### src/rtl/decode_hamming.sv
// Registered SECDED decoder for a 12-bit extended Hamming word (7 data bits), with saturating event counters.
// Single-bit correction of the data is enabled by DECODE_HAMMING_CORRECT_EN; otherwise the block only detects and reports errors.
module decode_hamming (
    input  logic        clk,
    input  logic        rst_n,
    input  logic        in_valid,
    input  logic [12:1] in_data,
    output logic        out_valid,
    output logic [7:1]  decode_data,
    output logic [3:0]  C,
    output logic        single_error,
    output logic        double_error,
    output logic [7:0]  sec_count,
    output logic [7:0]  ded_count
);

    logic       c1;
    logic       c2;
    logic       c4;
    logic       c8;
    logic       parity;
    logic [3:0] syndrome;
    logic       syn_zero;
    logic       syn_in_range;
    logic       err_single;
    logic       err_double;
    logic [7:1] data_raw;
    logic [7:1] data_out;

    assign c1 = in_data[1] ^ in_data[3] ^ in_data[5] ^ in_data[7] ^ in_data[9] ^ in_data[11];
    assign c2 = in_data[2] ^ in_data[3] ^ in_data[6] ^ in_data[7] ^ in_data[10] ^ in_data[11];
    assign c4 = in_data[4] ^ in_data[5] ^ in_data[6] ^ in_data[7];
    assign c8 = in_data[8] ^ in_data[9] ^ in_data[10] ^ in_data[11];

    assign syndrome = {c8, c4, c2, c1};
    assign parity   = ^in_data;

    assign syn_zero     = (syndrome == 4'd0);
    assign syn_in_range = !syn_zero && (syndrome <= 4'd11);

    // A parity mismatch with syndrome 12..15 points outside the word, so it cannot be a single flip.
    assign err_single = parity && (syn_zero || syn_in_range);
    assign err_double = (!parity && !syn_zero) || (parity && !syn_zero && !syn_in_range);

    assign data_raw = {in_data[11], in_data[10], in_data[9], in_data[7],
                       in_data[6], in_data[5], in_data[3]};

`ifdef DECODE_HAMMING_CORRECT_EN
    logic [7:1] data_mask;

    // Only data positions matter here; a flipped check bit leaves the data intact.
    assign data_mask = {7{parity}} & {(syndrome == 4'd11), (syndrome == 4'd10),
                                      (syndrome == 4'd9),  (syndrome == 4'd7),
                                      (syndrome == 4'd6),  (syndrome == 4'd5),
                                      (syndrome == 4'd3)};
    assign data_out  = data_raw ^ data_mask;
`else
    assign data_out = data_raw;
`endif

    always_ff @(posedge clk or negedge rst_n) begin
        if (!rst_n) begin
            out_valid    <= 1'b0;
            decode_data  <= '0;
            C            <= '0;
            single_error <= 1'b0;
            double_error <= 1'b0;
        end else begin
            out_valid <= in_valid;
            if (in_valid) begin
                decode_data  <= data_out;
                C            <= syndrome;
                single_error <= err_single;
                double_error <= err_double;
            end
        end
    end

    always_ff @(posedge clk or negedge rst_n) begin
        if (!rst_n) begin
            sec_count <= '0;
            ded_count <= '0;
        end else if (in_valid) begin
            if (err_single && (sec_count != 8'hFF)) begin
                sec_count <= sec_count + 8'd1;
            end
            if (err_double && (ded_count != 8'hFF)) begin
                ded_count <= ded_count + 8'd1;
            end
        end
    end

endmodule

### config.mk
export PLATFORM = asap7
export DESIGN_NAME = decode_hamming
export DESIGN_NICKNAME = d
export VERILOG_FILES = /design/src/rtl/decode_hamming.sv
export SDC_FILE = /design/constraint.sdc
export NUM_CORES = 1
export LEC_CHECK = 0
export BUFFER_PORTS_ARGS = -buffer_cell BUFx4_ASAP7_75t_R
export CAP_MARGIN = 20
export CELL_PAD_IN_SITES_DETAIL_PLACEMENT = 0
export CELL_PAD_IN_SITES_GLOBAL_PLACEMENT = 1
export CORE_MARGIN = 0.5
export CORE_UTILIZATION = 43
export CORNER = TC
export DETAILED_ROUTE_END_ITERATION = 8
export GPL_TIMING_DRIVEN = 0
export PLACE_DENSITY = 0.85
export SYNTH_ARGS = -nofsm -noshare
export SYNTH_HDL_FRONTEND = slang
export SYNTH_SLANG_ARGS = --single-unit
### constraint.sdc
# times in ps, capacitances in fF
create_clock -name clk -period 290 [get_ports clk]
set_input_delay 0 -clock clk [delete_from_list [all_inputs] [get_ports clk]]
set_output_delay 0 -clock clk [all_outputs]
set_load 0.5 [all_outputs]
# Word level (Yosys, flattened, before mapping)
# Index checks and enable logic that the tools add are counted.
# W data, S select, Z words.
dict set report classes {
  add_sub_neg 2
  order_cmp 1
  n_eq_ne 2
  n_bitwise 16
  reduce_logical 16
}
# operator n
set ops {}
lappend ops {{$add A8 B1 Y8 const B} 2}
lappend ops {{$ne A8 B8 Y1 const B} 2}
lappend ops {{$xor A1 B1 Y1} 16}
lappend ops {{$reduce_xor A12 Y1} 1}
lappend ops {{$logic_and A1 B1 Y1} 7}
lappend ops {{$le A4 B4 Y1 const B} 1}
lappend ops {{$logic_not A4 Y1} 1}
lappend ops {{$reduce_and A2 Y1} 2}
lappend ops {{$logic_not A1 Y1} 3}
lappend ops {{$logic_or A1 B1 Y1} 2}
dict set report totals {
  regBits 30
  input_bits 15
  output_inout_bits 30
  word_cells 44
}

# Depth between registers and ports, before layout
# Gate-level depths: netlist (run 1).
dict set report logic_depth {
  ltp_word 13
  mapped_depth 8
  ltp_nobuf 7
}

# Least setup slack after synthesis (run 1)
# OpenSTA, ideal clock, no wires.
dict set report synth_timing {
  path_type {register to register}
  start {reg sec_count[2]}
  end {reg sec_count[4]}
  setup_ps 28.6
  arrival_time_ps 244.5
  required_time_ps 261.4
  path_slack_ps 16.9
  stages_incl_launch_ff 7
  n_path_buf 0
  synth_period_minus_slack_ps 273.1
  cell_sequence {DFFASRHQNx1 > OR3x1 > OR3x1 > OR4x1 > AND3x4 > AND3x2 > XNOR2x1}
}
dict set report synth_between {
  elab_chain_cells 3
  elab_cells_between_ends 4
  classes_between {add/sub (1); eq/ne (1); reduce/logical (2)}
}
# item line
set synth_rtl {}
lappend synth_rtl {{from (decl)} 13} ;# output logic [7:0] sec_count,
lappend synth_rtl {{from (signal assigned)} 85} ;# sec_count <= sec_count + 8'd1;
lappend synth_rtl {{branches (longest 3 deep; another with $add A8 B1 Y8)} --}
# Several ways; the timed one is not identified.
# A chain may end at the register's enable or synchronous reset.

# Final worst setup path (run 1)
# Ends and elaborated chain as after synthesis.

==> impl_metrics.xml, run 1 <==
<?xml version="1.0" encoding="UTF-8"?>
<metrics>
  <group name="route">
    <metric name="m3RoutedLength" unit="µm">214</metric>
    <metric name="maxUsedRoutingLayer" unit="">M5</metric>
    <metric name="detail_route.iter0.violations" unit="">16</metric>
    <metric name="via_count" unit="">1627</metric>
    <metric name="avgRoutedWirePerCell" unit="µm">1.296</metric>
    <metric name="wl_m2" unit="µm">144</metric>
    <metric name="m4WireLength" unit="µm">25</metric>
    <metric name="detailed_router_iteration_count_before_antenna_repair" unit="">2</metric>
    <metric name="antenna_left" unit="">0</metric>
    <metric name="drcViolationCount" unit="">0</metric>
    <metric name="route.detailed.vias_per_inst" unit="">5.182</metric>
    <metric name="detail_route.wirelength" unit="µm">407</metric>
  </group>
  <group name="critical_path">
    <metric name="setup.worst_path.end_class" unit="">register</metric>
    <metric name="critical_path_class" unit="">reg -&gt; reg</metric>
    <metric name="path_cells" unit="">OR3x1 &gt; OR3x1 &gt; OR4x1 &gt; AND3x4 &gt; AND3x2 &gt; XNOR2x1</metric>
    <metric name="cp.buffers_inverters" unit="">0</metric>
    <metric name="crit_path_top_delay_cell" unit="">DFFASRHQNx1_ASAP7_75t_R</metric>
    <metric name="crit_path_frequent_cell" unit="">OR3x1_ASAP7_75t_R</metric>
    <metric name="worstPathRequired" unit="ps">324</metric>
    <metric name="category_of_cells_accounting_for_the_largest_share_of_critical_path_delay" unit="">simple AND/OR/NAND/NOR gates</metric>
    <metric name="critical_path.max_fanout" unit="">6</metric>
    <metric name="cp_slowest_stage_delay" unit="ps">75</metric>
    <metric name="critical_path.startpoint_type" unit="">register</metric>
    <metric name="arrival" unit="ps">315</metric>
  </group>
  <group name="timing">
    <metric name="finalWorstPathRequiredPeriod" unit="ps">280.4</metric>
    <metric name="max_clock_freq" unit="MHz">3566</metric>
    <metric name="relSlewSlack" unit="">0.6032</metric>
    <metric name="grt_setup_unrepaired" unit="">no</metric>
    <metric name="final.hold.worst_slack" unit="ps">2.944</metric>
    <metric name="number_of_hold_slack_violations_in_the_final_timing_report" unit="">0</metric>
    <metric name="final_max_slew_viol_count" unit="">0</metric>
    <metric name="finClkSkew" unit="ps">3.709</metric>
    <metric name="post-route-period-util" unit="">0.9669</metric>
    <metric name="finalSetupTns" unit="ps">0</metric>
    <metric name="worstMarginPinSlew" unit="ps">127.0</metric>
    <metric name="timing.final.setup_violations" unit="">0</metric>
  </group>
  <group name="grt">
    <metric name="grt_first_pass_wirelength" unit="µm">702</metric>
    <metric name="grt_max_degree" unit="">31</metric>
    <metric name="grt.total_usage" unit="">0.07517</metric>
    <metric name="overflow" unit="">0</metric>
    <metric name="first_global_vias" unit="">1626</metric>
  </group>
  <group name="synthesis">
    <metric name="synthTopCellsByArea" unit="">DFFASRHQNx1_ASAP7_75t_R 46%, XNOR2x1_ASAP7_75t_R 12%, INVx1_ASAP7_75t_R 6.6%, XNOR2x2_ASAP7_75t_R 6.5%, OA21x2_ASAP7_75t_R 3.7%</metric>
    <metric name="yosysUniqueCellTypes" unit="">24</metric>
    <metric name="postSynthRegisterBits" unit="">30</metric>
    <metric name="synth_cells" unit="">166</metric>
    <metric name="netlist_area" unit="µm²">24.64</metric>
    <metric name="fraction_of_the_yosys_area_taken_by_sequential_cells" unit="">0.4615</metric>
    <metric name="yosysTopAreaCellShare" unit="">0.4615</metric>
    <metric name="synth_top_cell_by_area" unit="">DFFASRHQNx1_ASAP7_75t_R</metric>
    <metric name="yosys_warnings" unit="">1</metric>
    <metric name="synth.avg_cell_area" unit="µm²">0.1484</metric>
  </group>
  <group name="floorplanning">
    <metric name="chipHeight" unit="µm">8.569</metric>
    <metric name="core_area" unit="µm²">54.72</metric>
    <metric name="initial_core_util" unit="">0.4503</metric>
    <metric name="design.portCount" unit="">45</metric>
    <metric name="die_area" unit="µm²">73.43</metric>
    <metric name="chipWidth" unit="µm">8.569</metric>
    <metric name="fp-row-count" unit="">27</metric>
  </group>
  <group name="power">
    <metric name="cellPowerDensity" unit="mW/mm²">15800</metric>
    <metric name="ir_worst_vdd" unit="V">0.003125</metric>
    <metric name="power_leakage" unit="nW">23.31</metric>
  </group>
  <group name="cells_and_area">
    <metric name="diodes" unit="">0</metric>
    <metric name="fin_nets" unit="">274</metric>
    <metric name="drive_gt1_frac" unit="">0.3962</metric>
    <metric name="final_common_cell" unit="">BUFx4_ASAP7_75t_R</metric>
    <metric name="mostFrequentLayoutCells" unit="">44 x BUFx4_ASAP7_75t_R, 37 x INVx1_ASAP7_75t_R, 30 x DFFASRHQNx1_ASAP7_75t_R, 30 x TIEHIx1_ASAP7_75t_R, 21 x BUFx2_ASAP7_75t_R</metric>
    <metric name="layout.core_utilization" unit="">0.6166</metric>
    <metric name="area_overhead_of_the_layout_relative_to_synthesis" unit="%">36.92</metric>
  </group>
  <group name="placement">
    <metric name="place_congestion" unit="">0.5464</metric>
    <metric name="dp.final_hpwl" unit="µm">310.4</metric>
    <metric name="numPortBuffers" unit="">44</metric>
  </group>
  <group name="clocking">
    <metric name="cts_max_level" unit="">2</metric>
    <metric name="tritoncts" unit="">built</metric>
    <metric name="cts.hold.buffers_added" unit="">13</metric>
    <metric name="clk_latency" unit="ps">50</metric>
    <metric name="post-cts-setup-buffer-count" unit="">0</metric>
    <metric name="cts_repair_resize_count" unit="">0</metric>
    <metric name="worst_setup_hold_path_clk_slew" unit="ps">29</metric>
    <metric name="cts-buffers-inserted" unit="">5</metric>
    <metric name="ctsRootBufferMaster" unit="">BUFx2_ASAP7_75t_R</metric>
    <metric name="tritoncts_num_sinks" unit="">30</metric>
    <metric name="clockBufferDepth" unit="">2</metric>
  </group>
  <group name="worst_hold_path">
    <metric name="timing.hold.worst.class" unit="">in -&gt; async</metric>
  </group>
  <group name="run">
    <metric name="timing.max_cap.violations" unit="">0</metric>
  </group>
  <group name="status">
    <metric name="run_status" unit="">completed</metric>
  </group>
</metrics>
-- cell families (layout without fill, tap and decap cells) --
family | Yosys count | in the layout | share of synthesized area
flip-flops | 30 | 30 | 0.4615
AO/OA/AOI/OAI | 25 | 25 | 0.1030
buffers and inverters | 40 | 105 | 0.07751
other | 1 | 30 | 0.001775
XOR/XNOR | 29 | 29 | 0.1988
AND/OR/NAND/NOR | 41 | 41 | 0.1574
-- power by group --
group	switching (mW)	total, mW	internal, mW	leakage (nW)
Combinational	0.0955	0.240	0.145	16.8
Clock	0.0407	0.0874	0.0467	0.955
Sequential	0.0365	0.205	0.169	5.53
-- worst register-to-register path: cells and delay by family, from the launching register on --
family | cells | stage delay, ps
xor+xnor | 1 | 13
flops | 1 | 75
simple gates | 5 | 177
-- metal layers --
layer / track usage / vias to the layer above
M6: 0 / 0
M4: 0.02529 / 38
M5: 0.03853 / 0
M1: - / 637
M7: 0 / -
M3: 0.1490 / 79
M2: 0.1552 / 873
-- path summary, 6_finish.rpt --
check | slack [ps] | depth (start not counted) | from | endpoint
setup / recovery | 10 | 6 | sec_count[2] | sec_count[4]
hold / removal | 3 | 3 | rst_n | decode_data[2]
setup reg to reg | 10 | 6 | sec_count[2] | sec_count[4]
hold reg to reg | 57 | 1 | ded_count[7] | ded_count[7]
max in group asynchronous | 253 | 3 | rst_n | decode_data[4]
min in group clk | 11 | 4 | in_data[7] | decode_data[4]
-- area by class of cell --
class	count	area, µm²
Fill cell	305	20.98
Sequential cell	30	11.37
Multi-Input combinational cell	95	11.31
Timing Repair Buffer	57	5.438
Inverter	37	1.618
Tap cell	54	1.575
Tie cell	30	1.312
Clock buffer	8	0.8165
Buffer	3	0.2916
-- sequential cells by signal, summed over array words and instances (netlist names) --
signal,cells
single_error,1
C,4
decode_data,7
ded_count,8
sec_count,8
double_error,1
out_valid,1
-- cell usage after synthesis, drive strengths merged --
cell / number
XNOR2: 27
BUF: 3
OR5: 2
TIEHI: 1
OR3: 4
AND2: 9
XOR2: 2
AOI21: 2
INV: 37
DFFASRHQN: 30
NOR2: 5
OR4: 2
AO221: 1
NAND2: 10
OAI21: 2
AND4: 2
AND3: 7
AO22: 1
OA21: 9
AO21: 10
-- through the flow --
stage	cell area, µm²	power [mW]	std cells	worst slack, ps
floorplan	25.91	0.3581	195	16.92
global placement	31.97	0.4442	293	5.967
detailed placement	31.97	0.4477	293	6.626
CTS	33.74	0.5363	314	9.848
global route	33.74	0.5537	314	3.342
finish	33.74	0.5330	314	9.598
Note: power is estimated with default switching activity, not from simulation.
==> run 2, diff against run 1 <==
--- a/config.mk
+++ b/config.mk
@@ -10,11 +10,12 @@
 export CELL_PAD_IN_SITES_DETAIL_PLACEMENT = 0
 export CELL_PAD_IN_SITES_GLOBAL_PLACEMENT = 1
 export CORE_MARGIN = 0.5
-export CORE_UTILIZATION = 43
+export CORE_UTILIZATION = 44
 export CORNER = TC
+export CTS_BUF_LIST = BUFx4_ASAP7_75t_R
 export DETAILED_ROUTE_END_ITERATION = 8
 export GPL_TIMING_DRIVEN = 0
-export PLACE_DENSITY = 0.85
+export PLACE_DENSITY = 0.86
 export SYNTH_ARGS = -nofsm -noshare
 export SYNTH_HDL_FRONTEND = slang
 export SYNTH_SLANG_ARGS = --single-unit
==> impl_metrics.xml, run 2 (same netlist as run 1, synthesis figures left out) <==
<?xml version="1.0" encoding="UTF-8"?>
<metrics>
  <group name="critical_path">
    <metric name="worst_reg_to_reg_cells" unit="">6</metric>
    <metric name="reg2reg_from" unit="">sec_count[2]</metric>
    <metric name="crit_path_top_delay_cell" unit="">DFFASRHQNx1_ASAP7_75t_R</metric>
    <metric name="critical_path.startpoint" unit="">sec_count[2]</metric>
    <metric name="arrival" unit="ps">315</metric>
    <metric name="critical_path.startpoint_type" unit="">register</metric>
    <metric name="regToRegSetupSlack" unit="ps">12</metric>
    <metric name="path_cells" unit="">OR3x1 &gt; OR3x1 &gt; OR4x1 &gt; AND3x4 &gt; AND3x2 &gt; XNOR2x1</metric>
    <metric name="r2r-end" unit="">sec_count[2]</metric>
    <metric name="category_of_cells_accounting_for_the_largest_share_of_critical_path_delay" unit="">simple AND/OR/NAND/NOR gates</metric>
    <metric name="crit_path_frequent_cell" unit="">OR3x1_ASAP7_75t_R</metric>
    <metric name="worstPathRequired" unit="ps">327</metric>
    <metric name="cp.buffers_inverters" unit="">0</metric>
    <metric name="cp_slowest_stage_delay" unit="ps">73</metric>
    <metric name="critical_path_class" unit="">reg -&gt; reg</metric>
    <metric name="critical_path.max_fanout" unit="">6</metric>
    <metric name="setup.worst_path.end_class" unit="">register</metric>
  </group>
  <group name="power">
    <metric name="power.share.clock" unit="">0.154</metric>
    <metric name="power_leakage" unit="nW">23.19</metric>
    <metric name="cellPowerDensity" unit="mW/mm²">15670</metric>
    <metric name="power.share.sequential" unit="">0.391</metric>
    <metric name="switchingPower" unit="mW">0.1697</metric>
    <metric name="intPower" unit="mW">0.3573</metric>
    <metric name="combPwrFrac" unit="">0.454</metric>
    <metric name="ir_worst_vdd" unit="V">0.002762</metric>
    <metric name="switching_share" unit="">0.3219</metric>
  </group>
  <group name="clocking">
    <metric name="ctsRootBufferMaster" unit="">BUFx4_ASAP7_75t_R</metric>
    <metric name="tritoncts" unit="">built</metric>
    <metric name="clk_latency" unit="ps">53</metric>
    <metric name="worst_setup_hold_path_clk_slew" unit="ps">19</metric>
    <metric name="post-cts-setup-buffer-count" unit="">0</metric>
    <metric name="cts-buffers-inserted" unit="">5</metric>
    <metric name="clockBufferDepth" unit="">2</metric>
    <metric name="cts_max_level" unit="">2</metric>
    <metric name="tritoncts_num_sinks" unit="">30</metric>
  </group>
  <group name="cells_and_area">
    <metric name="final_common_cell" unit="">BUFx4_ASAP7_75t_R</metric>
    <metric name="fin_area" unit="µm²">33.64</metric>
    <metric name="reg.largest.list" unit="">ded_count (8), sec_count (8), decode_data (7)</metric>
    <metric name="fin_nets" unit="">274</metric>
    <metric name="area_overhead_of_the_layout_relative_to_synthesis" unit="%">36.51</metric>
    <metric name="diodes" unit="">0</metric>
    <metric name="drive_gt1_frac" unit="">0.3938</metric>
    <metric name="final.fill_count" unit="">296</metric>
    <metric name="mostFrequentLayoutCells" unit="">51 x BUFx4_ASAP7_75t_R, 37 x INVx1_ASAP7_75t_R, 30 x DFFASRHQNx1_ASAP7_75t_R, 30 x TIEHIx1_ASAP7_75t_R, 17 x XNOR2x1_ASAP7_75t_R</metric>
  </group>
  <group name="floorplanning">
    <metric name="core_area" unit="µm²">53.93</metric>
    <metric name="initial_core_util" unit="">0.4569</metric>
    <metric name="fp-row-count" unit="">27</metric>
    <metric name="die_area" unit="µm²">71.96</metric>
    <metric name="chipHeight" unit="µm">8.483</metric>
    <metric name="design.portCount" unit="">45</metric>
    <metric name="chipWidth" unit="µm">8.483</metric>
  </group>
  <group name="placement">
    <metric name="dp.final_hpwl" unit="µm">305.2</metric>
    <metric name="numPortBuffers" unit="">44</metric>
    <metric name="place_worst_setup_slack" unit="ps">5.683</metric>
    <metric name="place_congestion" unit="">0.5219</metric>
    <metric name="placedInstanceArea" unit="µm²">31.97</metric>
  </group>
  <group name="route">
    <metric name="detailed_router_iteration_count_before_antenna_repair" unit="">4</metric>
    <metric name="antenna_left" unit="">0</metric>
    <metric name="wl_m2" unit="µm">149</metric>
    <metric name="avgRoutedWirePerCell" unit="µm">1.259</metric>
    <metric name="via_count" unit="">1640</metric>
    <metric name="drcViolationCount" unit="">0</metric>
    <metric name="detail_route.wirelength" unit="µm">394</metric>
    <metric name="m3RoutedLength" unit="µm">192</metric>
    <metric name="m4WireLength" unit="µm">24</metric>
    <metric name="route.detailed.vias_per_inst" unit="">5.240</metric>
    <metric name="detail_route.iter0.violations" unit="">11</metric>
  </group>
  <group name="timing">
    <metric name="post-route-period-util" unit="">0.9589</metric>
    <metric name="timing.final.setup_violations" unit="">0</metric>
    <metric name="finClkSkew" unit="ps">2.358</metric>
    <metric name="number_of_hold_slack_violations_in_the_final_timing_report" unit="">0</metric>
    <metric name="grt_setup_unrepaired" unit="">no</metric>
    <metric name="relSlewSlack" unit="">0.5998</metric>
    <metric name="layout_setup_ws" unit="ps">11.92</metric>
    <metric name="worstMarginPinSlew" unit="ps">128.1</metric>
    <metric name="max_clock_freq" unit="MHz">3596</metric>
    <metric name="finalSetupTns" unit="ps">0</metric>
    <metric name="finalWorstPathRequiredPeriod" unit="ps">278.1</metric>
    <metric name="final_max_slew_viol_count" unit="">0</metric>
  </group>
  <group name="run">
    <metric name="timing.max_cap.violations" unit="">0</metric>
  </group>
  <group name="grt">
    <metric name="grt_max_degree" unit="">31</metric>
    <metric name="overflow" unit="">0</metric>
    <metric name="grt_first_pass_wirelength" unit="µm">672</metric>
    <metric name="first_global_vias" unit="">1623</metric>
    <metric name="grt.total_usage" unit="">0.07816</metric>
  </group>
  <group name="status">
    <metric name="run_status" unit="">completed</metric>
  </group>
  <group name="worst_hold_path">
    <metric name="timing.hold.worst.class" unit="">in -&gt; async</metric>
  </group>
</metrics>
run 2: area by class of cell:
| class | count | area [µm²] | area share |
|---|---|---|---|
| repair buffers | 57 | 5.438 | 0.1617 |
| flip-flops and latches | 30 | 11.37 | 0.3381 |
| tie cells | 30 | 1.312 | 0.03901 |
| clock buffers | 7 | 0.7144 | 0.02124 |
| inverters | 37 | 1.618 | 0.04811 |
| well taps | 54 | 1.575 | 0.04681 |
| multi-input cells | 95 | 11.31 | 0.3364 |
| plain buffers | 3 | 0.2916 | 0.008669 |
run 2: worst register-to-register path: cells and delay by family, from the launching register on:
family	cells	stage delay (ps)
AND/OR/NAND/NOR	5	177
flip-flops	1	73
XOR/XNOR	1	12
run 2: how the worst max path moves through the flow:
stage	cells past startpoint	endpoint
floorplan	6	sec_count[4]
detailed placement	6	sec_count[2]
CTS	6	sec_count[2]
global placement	6	sec_count[2]
finish	6	sec_count[2]
global route	6	sec_count[2]
run 2: power by group through the flow:
stage / Clock, mW / Combinational (mW) / Sequential, mW
floorplan: 0 / 0.154 / 0.205
global placement: 0 / 0.236 / 0.209
detailed placement: 0 / 0.238 / 0.210
CTS: 0.0823 / 0.241 / 0.207
global route: 0.0876 / 0.252 / 0.210
finish: 0.0814 / 0.239 / 0.206
run 2: through the flow:
stage               hold WS, ps  cells  utilization  power [mW]
floorplan                -21.16    195            -      0.3581
global placement          16.09    293       0.5929      0.4441
detailed placement        16.60    293       0.5929      0.4474
CTS                       4.285    313       0.6237      0.5304
global route              5.644    313       0.6237      0.5488
finish                    2.705    313       0.6237      0.5270
run 2: per-layer routing:
layer | part of all wire | GRT usage | up-vias
M1 | - | - | 639
M5 | 0.071 | 0.05181 | 0
M4 | 0.061 | 0.01853 | 36
M6 | 0 | 0 | 0
M3 | 0.49 | 0.1412 | 92
M2 | 0.38 | 0.1768 | 873
M7 | 0 | 0 | -
run 2: timing repair:
action	4_1_cts	5_1_grt
hold endpoints to repair	39	0
setup endpoints to repair	0	0
gates resized for setup	0	0
hold buffers	13	0
==> run 3, diff against run 2 <==
--- a/config.mk
+++ b/config.mk
@@ -9,7 +9,6 @@
 export CAP_MARGIN = 20
 export CELL_PAD_IN_SITES_DETAIL_PLACEMENT = 0
 export CELL_PAD_IN_SITES_GLOBAL_PLACEMENT = 1
-export CORE_MARGIN = 0.5
 export CORE_UTILIZATION = 44
 export CORNER = TC
 export CTS_BUF_LIST = BUFx4_ASAP7_75t_R
==> impl_metrics.xml, run 3 (same netlist as run 1, synthesis figures left out) <==
<?xml version="1.0" encoding="UTF-8"?>
<metrics>
  <group name="route">
    <metric name="wl_m2" unit="µm">151</metric>
    <metric name="detail_route.iter0.violations" unit="">5</metric>
    <metric name="detailed_router_iteration_count_before_antenna_repair" unit="">3</metric>
    <metric name="m3RoutedLength" unit="µm">191</metric>
    <metric name="route.detailed.vias_per_inst" unit="">5.089</metric>
    <metric name="via_count" unit="">1598</metric>
    <metric name="antenna_left" unit="">0</metric>
    <metric name="detail_route.wirelength" unit="µm">404</metric>
    <metric name="maxUsedRoutingLayer" unit="">M5</metric>
    <metric name="drcViolationCount" unit="">0</metric>
    <metric name="avgRoutedWirePerCell" unit="µm">1.287</metric>
    <metric name="m4WireLength" unit="µm">32</metric>
  </group>
  <group name="critical_path">
    <metric name="setup.worst_path.end_class" unit="">register</metric>
    <metric name="critical_path_class" unit="">reg -&gt; reg</metric>
    <metric name="worstPathRequired" unit="ps">327</metric>
    <metric name="crit_path_top_delay_cell" unit="">DFFASRHQNx1_ASAP7_75t_R</metric>
    <metric name="path_cells" unit="">OR3x1 &gt; OR3x1 &gt; OR4x1 &gt; AND3x4 &gt; AND3x2 &gt; XNOR2x1</metric>
    <metric name="crit_path_frequent_cell" unit="">OR3x1_ASAP7_75t_R</metric>
    <metric name="cp.buffers_inverters" unit="">0</metric>
    <metric name="worst_reg_to_reg_cells" unit="">6</metric>
    <metric name="critical_path.startpoint_type" unit="">register</metric>
    <metric name="cell_depth_of_the_worst_setup_path" unit="">6</metric>
    <metric name="arrival" unit="ps">316</metric>
    <metric name="reg2reg_from" unit="">sec_count[2]</metric>
    <metric name="cp_slowest_stage_delay" unit="ps">73</metric>
    <metric name="category_of_cells_accounting_for_the_largest_share_of_critical_path_delay" unit="">simple AND/OR/NAND/NOR gates</metric>
    <metric name="critical_path.startpoint" unit="">sec_count[2]</metric>
    <metric name="critical_path.max_fanout" unit="">6</metric>
  </group>
  <group name="clocking">
    <metric name="tritoncts" unit="">built</metric>
    <metric name="clockBufferDepth" unit="">2</metric>
    <metric name="cts_max_level" unit="">2</metric>
    <metric name="tritoncts_num_sinks" unit="">30</metric>
    <metric name="cts-buffers-inserted" unit="">5</metric>
    <metric name="worst_setup_hold_path_clk_slew" unit="ps">20</metric>
    <metric name="clk_latency" unit="ps">54</metric>
    <metric name="ctsRootBufferMaster" unit="">BUFx4_ASAP7_75t_R</metric>
    <metric name="cts_repair_resize_count" unit="">0</metric>
  </group>
  <group name="power">
    <metric name="switchingPower" unit="mW">0.1718</metric>
    <metric name="intPower" unit="mW">0.3529</metric>
    <metric name="ir_worst_vdd" unit="V">0.003220</metric>
    <metric name="cellPowerDensity" unit="mW/mm²">15590</metric>
    <metric name="power_leakage" unit="nW">23.17</metric>
    <metric name="power.share.sequential" unit="">0.392</metric>
    <metric name="switching_share" unit="">0.3275</metric>
    <metric name="power" unit="mW">0.5247</metric>
    <metric name="combPwrFrac" unit="">0.456</metric>
    <metric name="power.share.clock" unit="">0.152</metric>
  </group>
  <group name="cells_and_area">
    <metric name="mostFrequentLayoutCells" unit="">50 x BUFx4_ASAP7_75t_R, 37 x INVx1_ASAP7_75t_R, 30 x DFFASRHQNx1_ASAP7_75t_R, 30 x TIEHIx1_ASAP7_75t_R, 17 x XNOR2x1_ASAP7_75t_R</metric>
    <metric name="final.fill_count" unit="">306</metric>
    <metric name="drive_gt1_frac" unit="">0.3962</metric>
    <metric name="reg.largest.list" unit="">ded_count (8), sec_count (8), decode_data (7)</metric>
    <metric name="fin_nets" unit="">274</metric>
    <metric name="final_common_cell" unit="">BUFx4_ASAP7_75t_R</metric>
    <metric name="area_overhead_of_the_layout_relative_to_synthesis" unit="%">36.57</metric>
    <metric name="diodes" unit="">0</metric>
    <metric name="layout.core_utilization" unit="">0.6194</metric>
    <metric name="fin_area" unit="µm²">33.65</metric>
  </group>
  <group name="placement">
    <metric name="place_congestion" unit="">0.5244</metric>
    <metric name="placedInstanceArea" unit="µm²">31.97</metric>
    <metric name="dp.final_hpwl" unit="µm">316.1</metric>
    <metric name="numPortBuffers" unit="">44</metric>
    <metric name="place_worst_setup_slack" unit="ps">6.419</metric>
  </group>
  <group name="timing">
    <metric name="worstMarginPinSlew" unit="ps">131.4</metric>
    <metric name="post-route-period-util" unit="">0.9608</metric>
    <metric name="timing.final.setup_violations" unit="">0</metric>
    <metric name="finalWorstPathRequiredPeriod" unit="ps">278.6</metric>
    <metric name="max_clock_freq" unit="MHz">3589</metric>
    <metric name="finClkSkew" unit="ps">2.921</metric>
    <metric name="layout_setup_ws" unit="ps">11.38</metric>
    <metric name="final.hold.worst_slack" unit="ps">-1.292</metric>
    <metric name="grt_setup_unrepaired" unit="">no</metric>
    <metric name="final_max_slew_viol_count" unit="">0</metric>
    <metric name="relSlewSlack" unit="">0.5895</metric>
    <metric name="number_of_hold_slack_violations_in_the_final_timing_report" unit="">1</metric>
    <metric name="finalSetupTns" unit="ps">0</metric>
  </group>
  <group name="status">
    <metric name="run_status" unit="">complete, but fails checks</metric>
    <metric name="violations" unit="">negative hold slack</metric>
  </group>
  <group name="floorplanning">
    <metric name="die_area" unit="µm²">89.93</metric>
    <metric name="chipHeight" unit="µm">9.483</metric>
    <metric name="initial_core_util" unit="">0.4536</metric>
    <metric name="chipWidth" unit="µm">9.483</metric>
    <metric name="core_area" unit="µm²">54.33</metric>
    <metric name="design.portCount" unit="">45</metric>
    <metric name="fp-row-count" unit="">27</metric>
  </group>
  <group name="worst_hold_path">
    <metric name="timing.hold.worst.class" unit="">in -&gt; async</metric>
  </group>
  <group name="grt">
    <metric name="grt_max_degree" unit="">31</metric>
    <metric name="first_global_vias" unit="">1656</metric>
    <metric name="grt.total_usage" unit="">0.06169</metric>
    <metric name="grt_first_pass_wirelength" unit="µm">687</metric>
    <metric name="overflow" unit="">0</metric>
  </group>
  <group name="run">
    <metric name="timing.max_cap.violations" unit="">0</metric>
  </group>
</metrics>
run 3: cell count changes in the layout (fill, tap and decap cells not counted), sizes merged:
cell,previous run,this run
INV,37,39
BUF,67,66
run 3: path summary, 6_finish.rpt:
check | end | slack [ps]
worst max register to register | sec_count[4] | 11
max in group asynchronous | out_valid | 256
worst min register to register | sec_count[7] | 60
worst min-delay path | decode_data[3] | -1
worst max-delay path | sec_count[4] | 11
min in group clk | decode_data[2] | 10
run 3: layer usage:
layer  up-vias  global-route usage
M7           -                   0
M6           0                   0
M5           0             0.03839
M4          33             0.02526
M3          68              0.1180
M2         860              0.1236
M1         637                   -
run 3: stage by stage:
stage	std cells	hold slack (ps)
6_report	314	-1.292
5_1_grt	314	0.1723
2_1_floorplan	195	-21.16
4_1_cts	314	3.064
3_3_place_gp	293	16.01
3_5_place_dp	293	15.66
run 3: area by class of cell:
class / count / area (µm²) / share of cell area
sequential: 30 / 11.37 / 0.3380
clock inverter: 2 / 0.1166 / 0.003466
inverter: 37 / 1.618 / 0.04809
clock buffer: 6 / 0.6124 / 0.01820
timing repair buffer: 57 / 5.438 / 0.1616
tap: 54 / 1.575 / 0.04679
tie: 30 / 1.312 / 0.03899
multi-input combinational: 95 / 11.31 / 0.3362
buffer: 3 / 0.2916 / 0.008666
run 3: worst register-to-register path, delay by kind of cell, from the launching register on:
family        cells  stage delay, ps
simple gates      5             177
flops             1              73
xor+xnor          1              12
run 3: power by group through the flow:
stage | sequential (mW) | combinational [mW] | clock (mW)
3_5_place_dp | 0.210 | 0.239 | 0
2_1_floorplan | 0.205 | 0.154 | 0
4_1_cts | 0.207 | 0.242 | 0.0818
3_3_place_gp | 0.209 | 0.237 | 0
6_report | 0.206 | 0.239 | 0.0799
5_1_grt | 0.210 | 0.253 | 0.0853
run 3: timing repair:
action,4_1_cts,5_1_grt
setup buffers,0,0
hold buffers,13,0
endpoints found under the setup margin,0,0
endpoints found under the hold margin,39,0
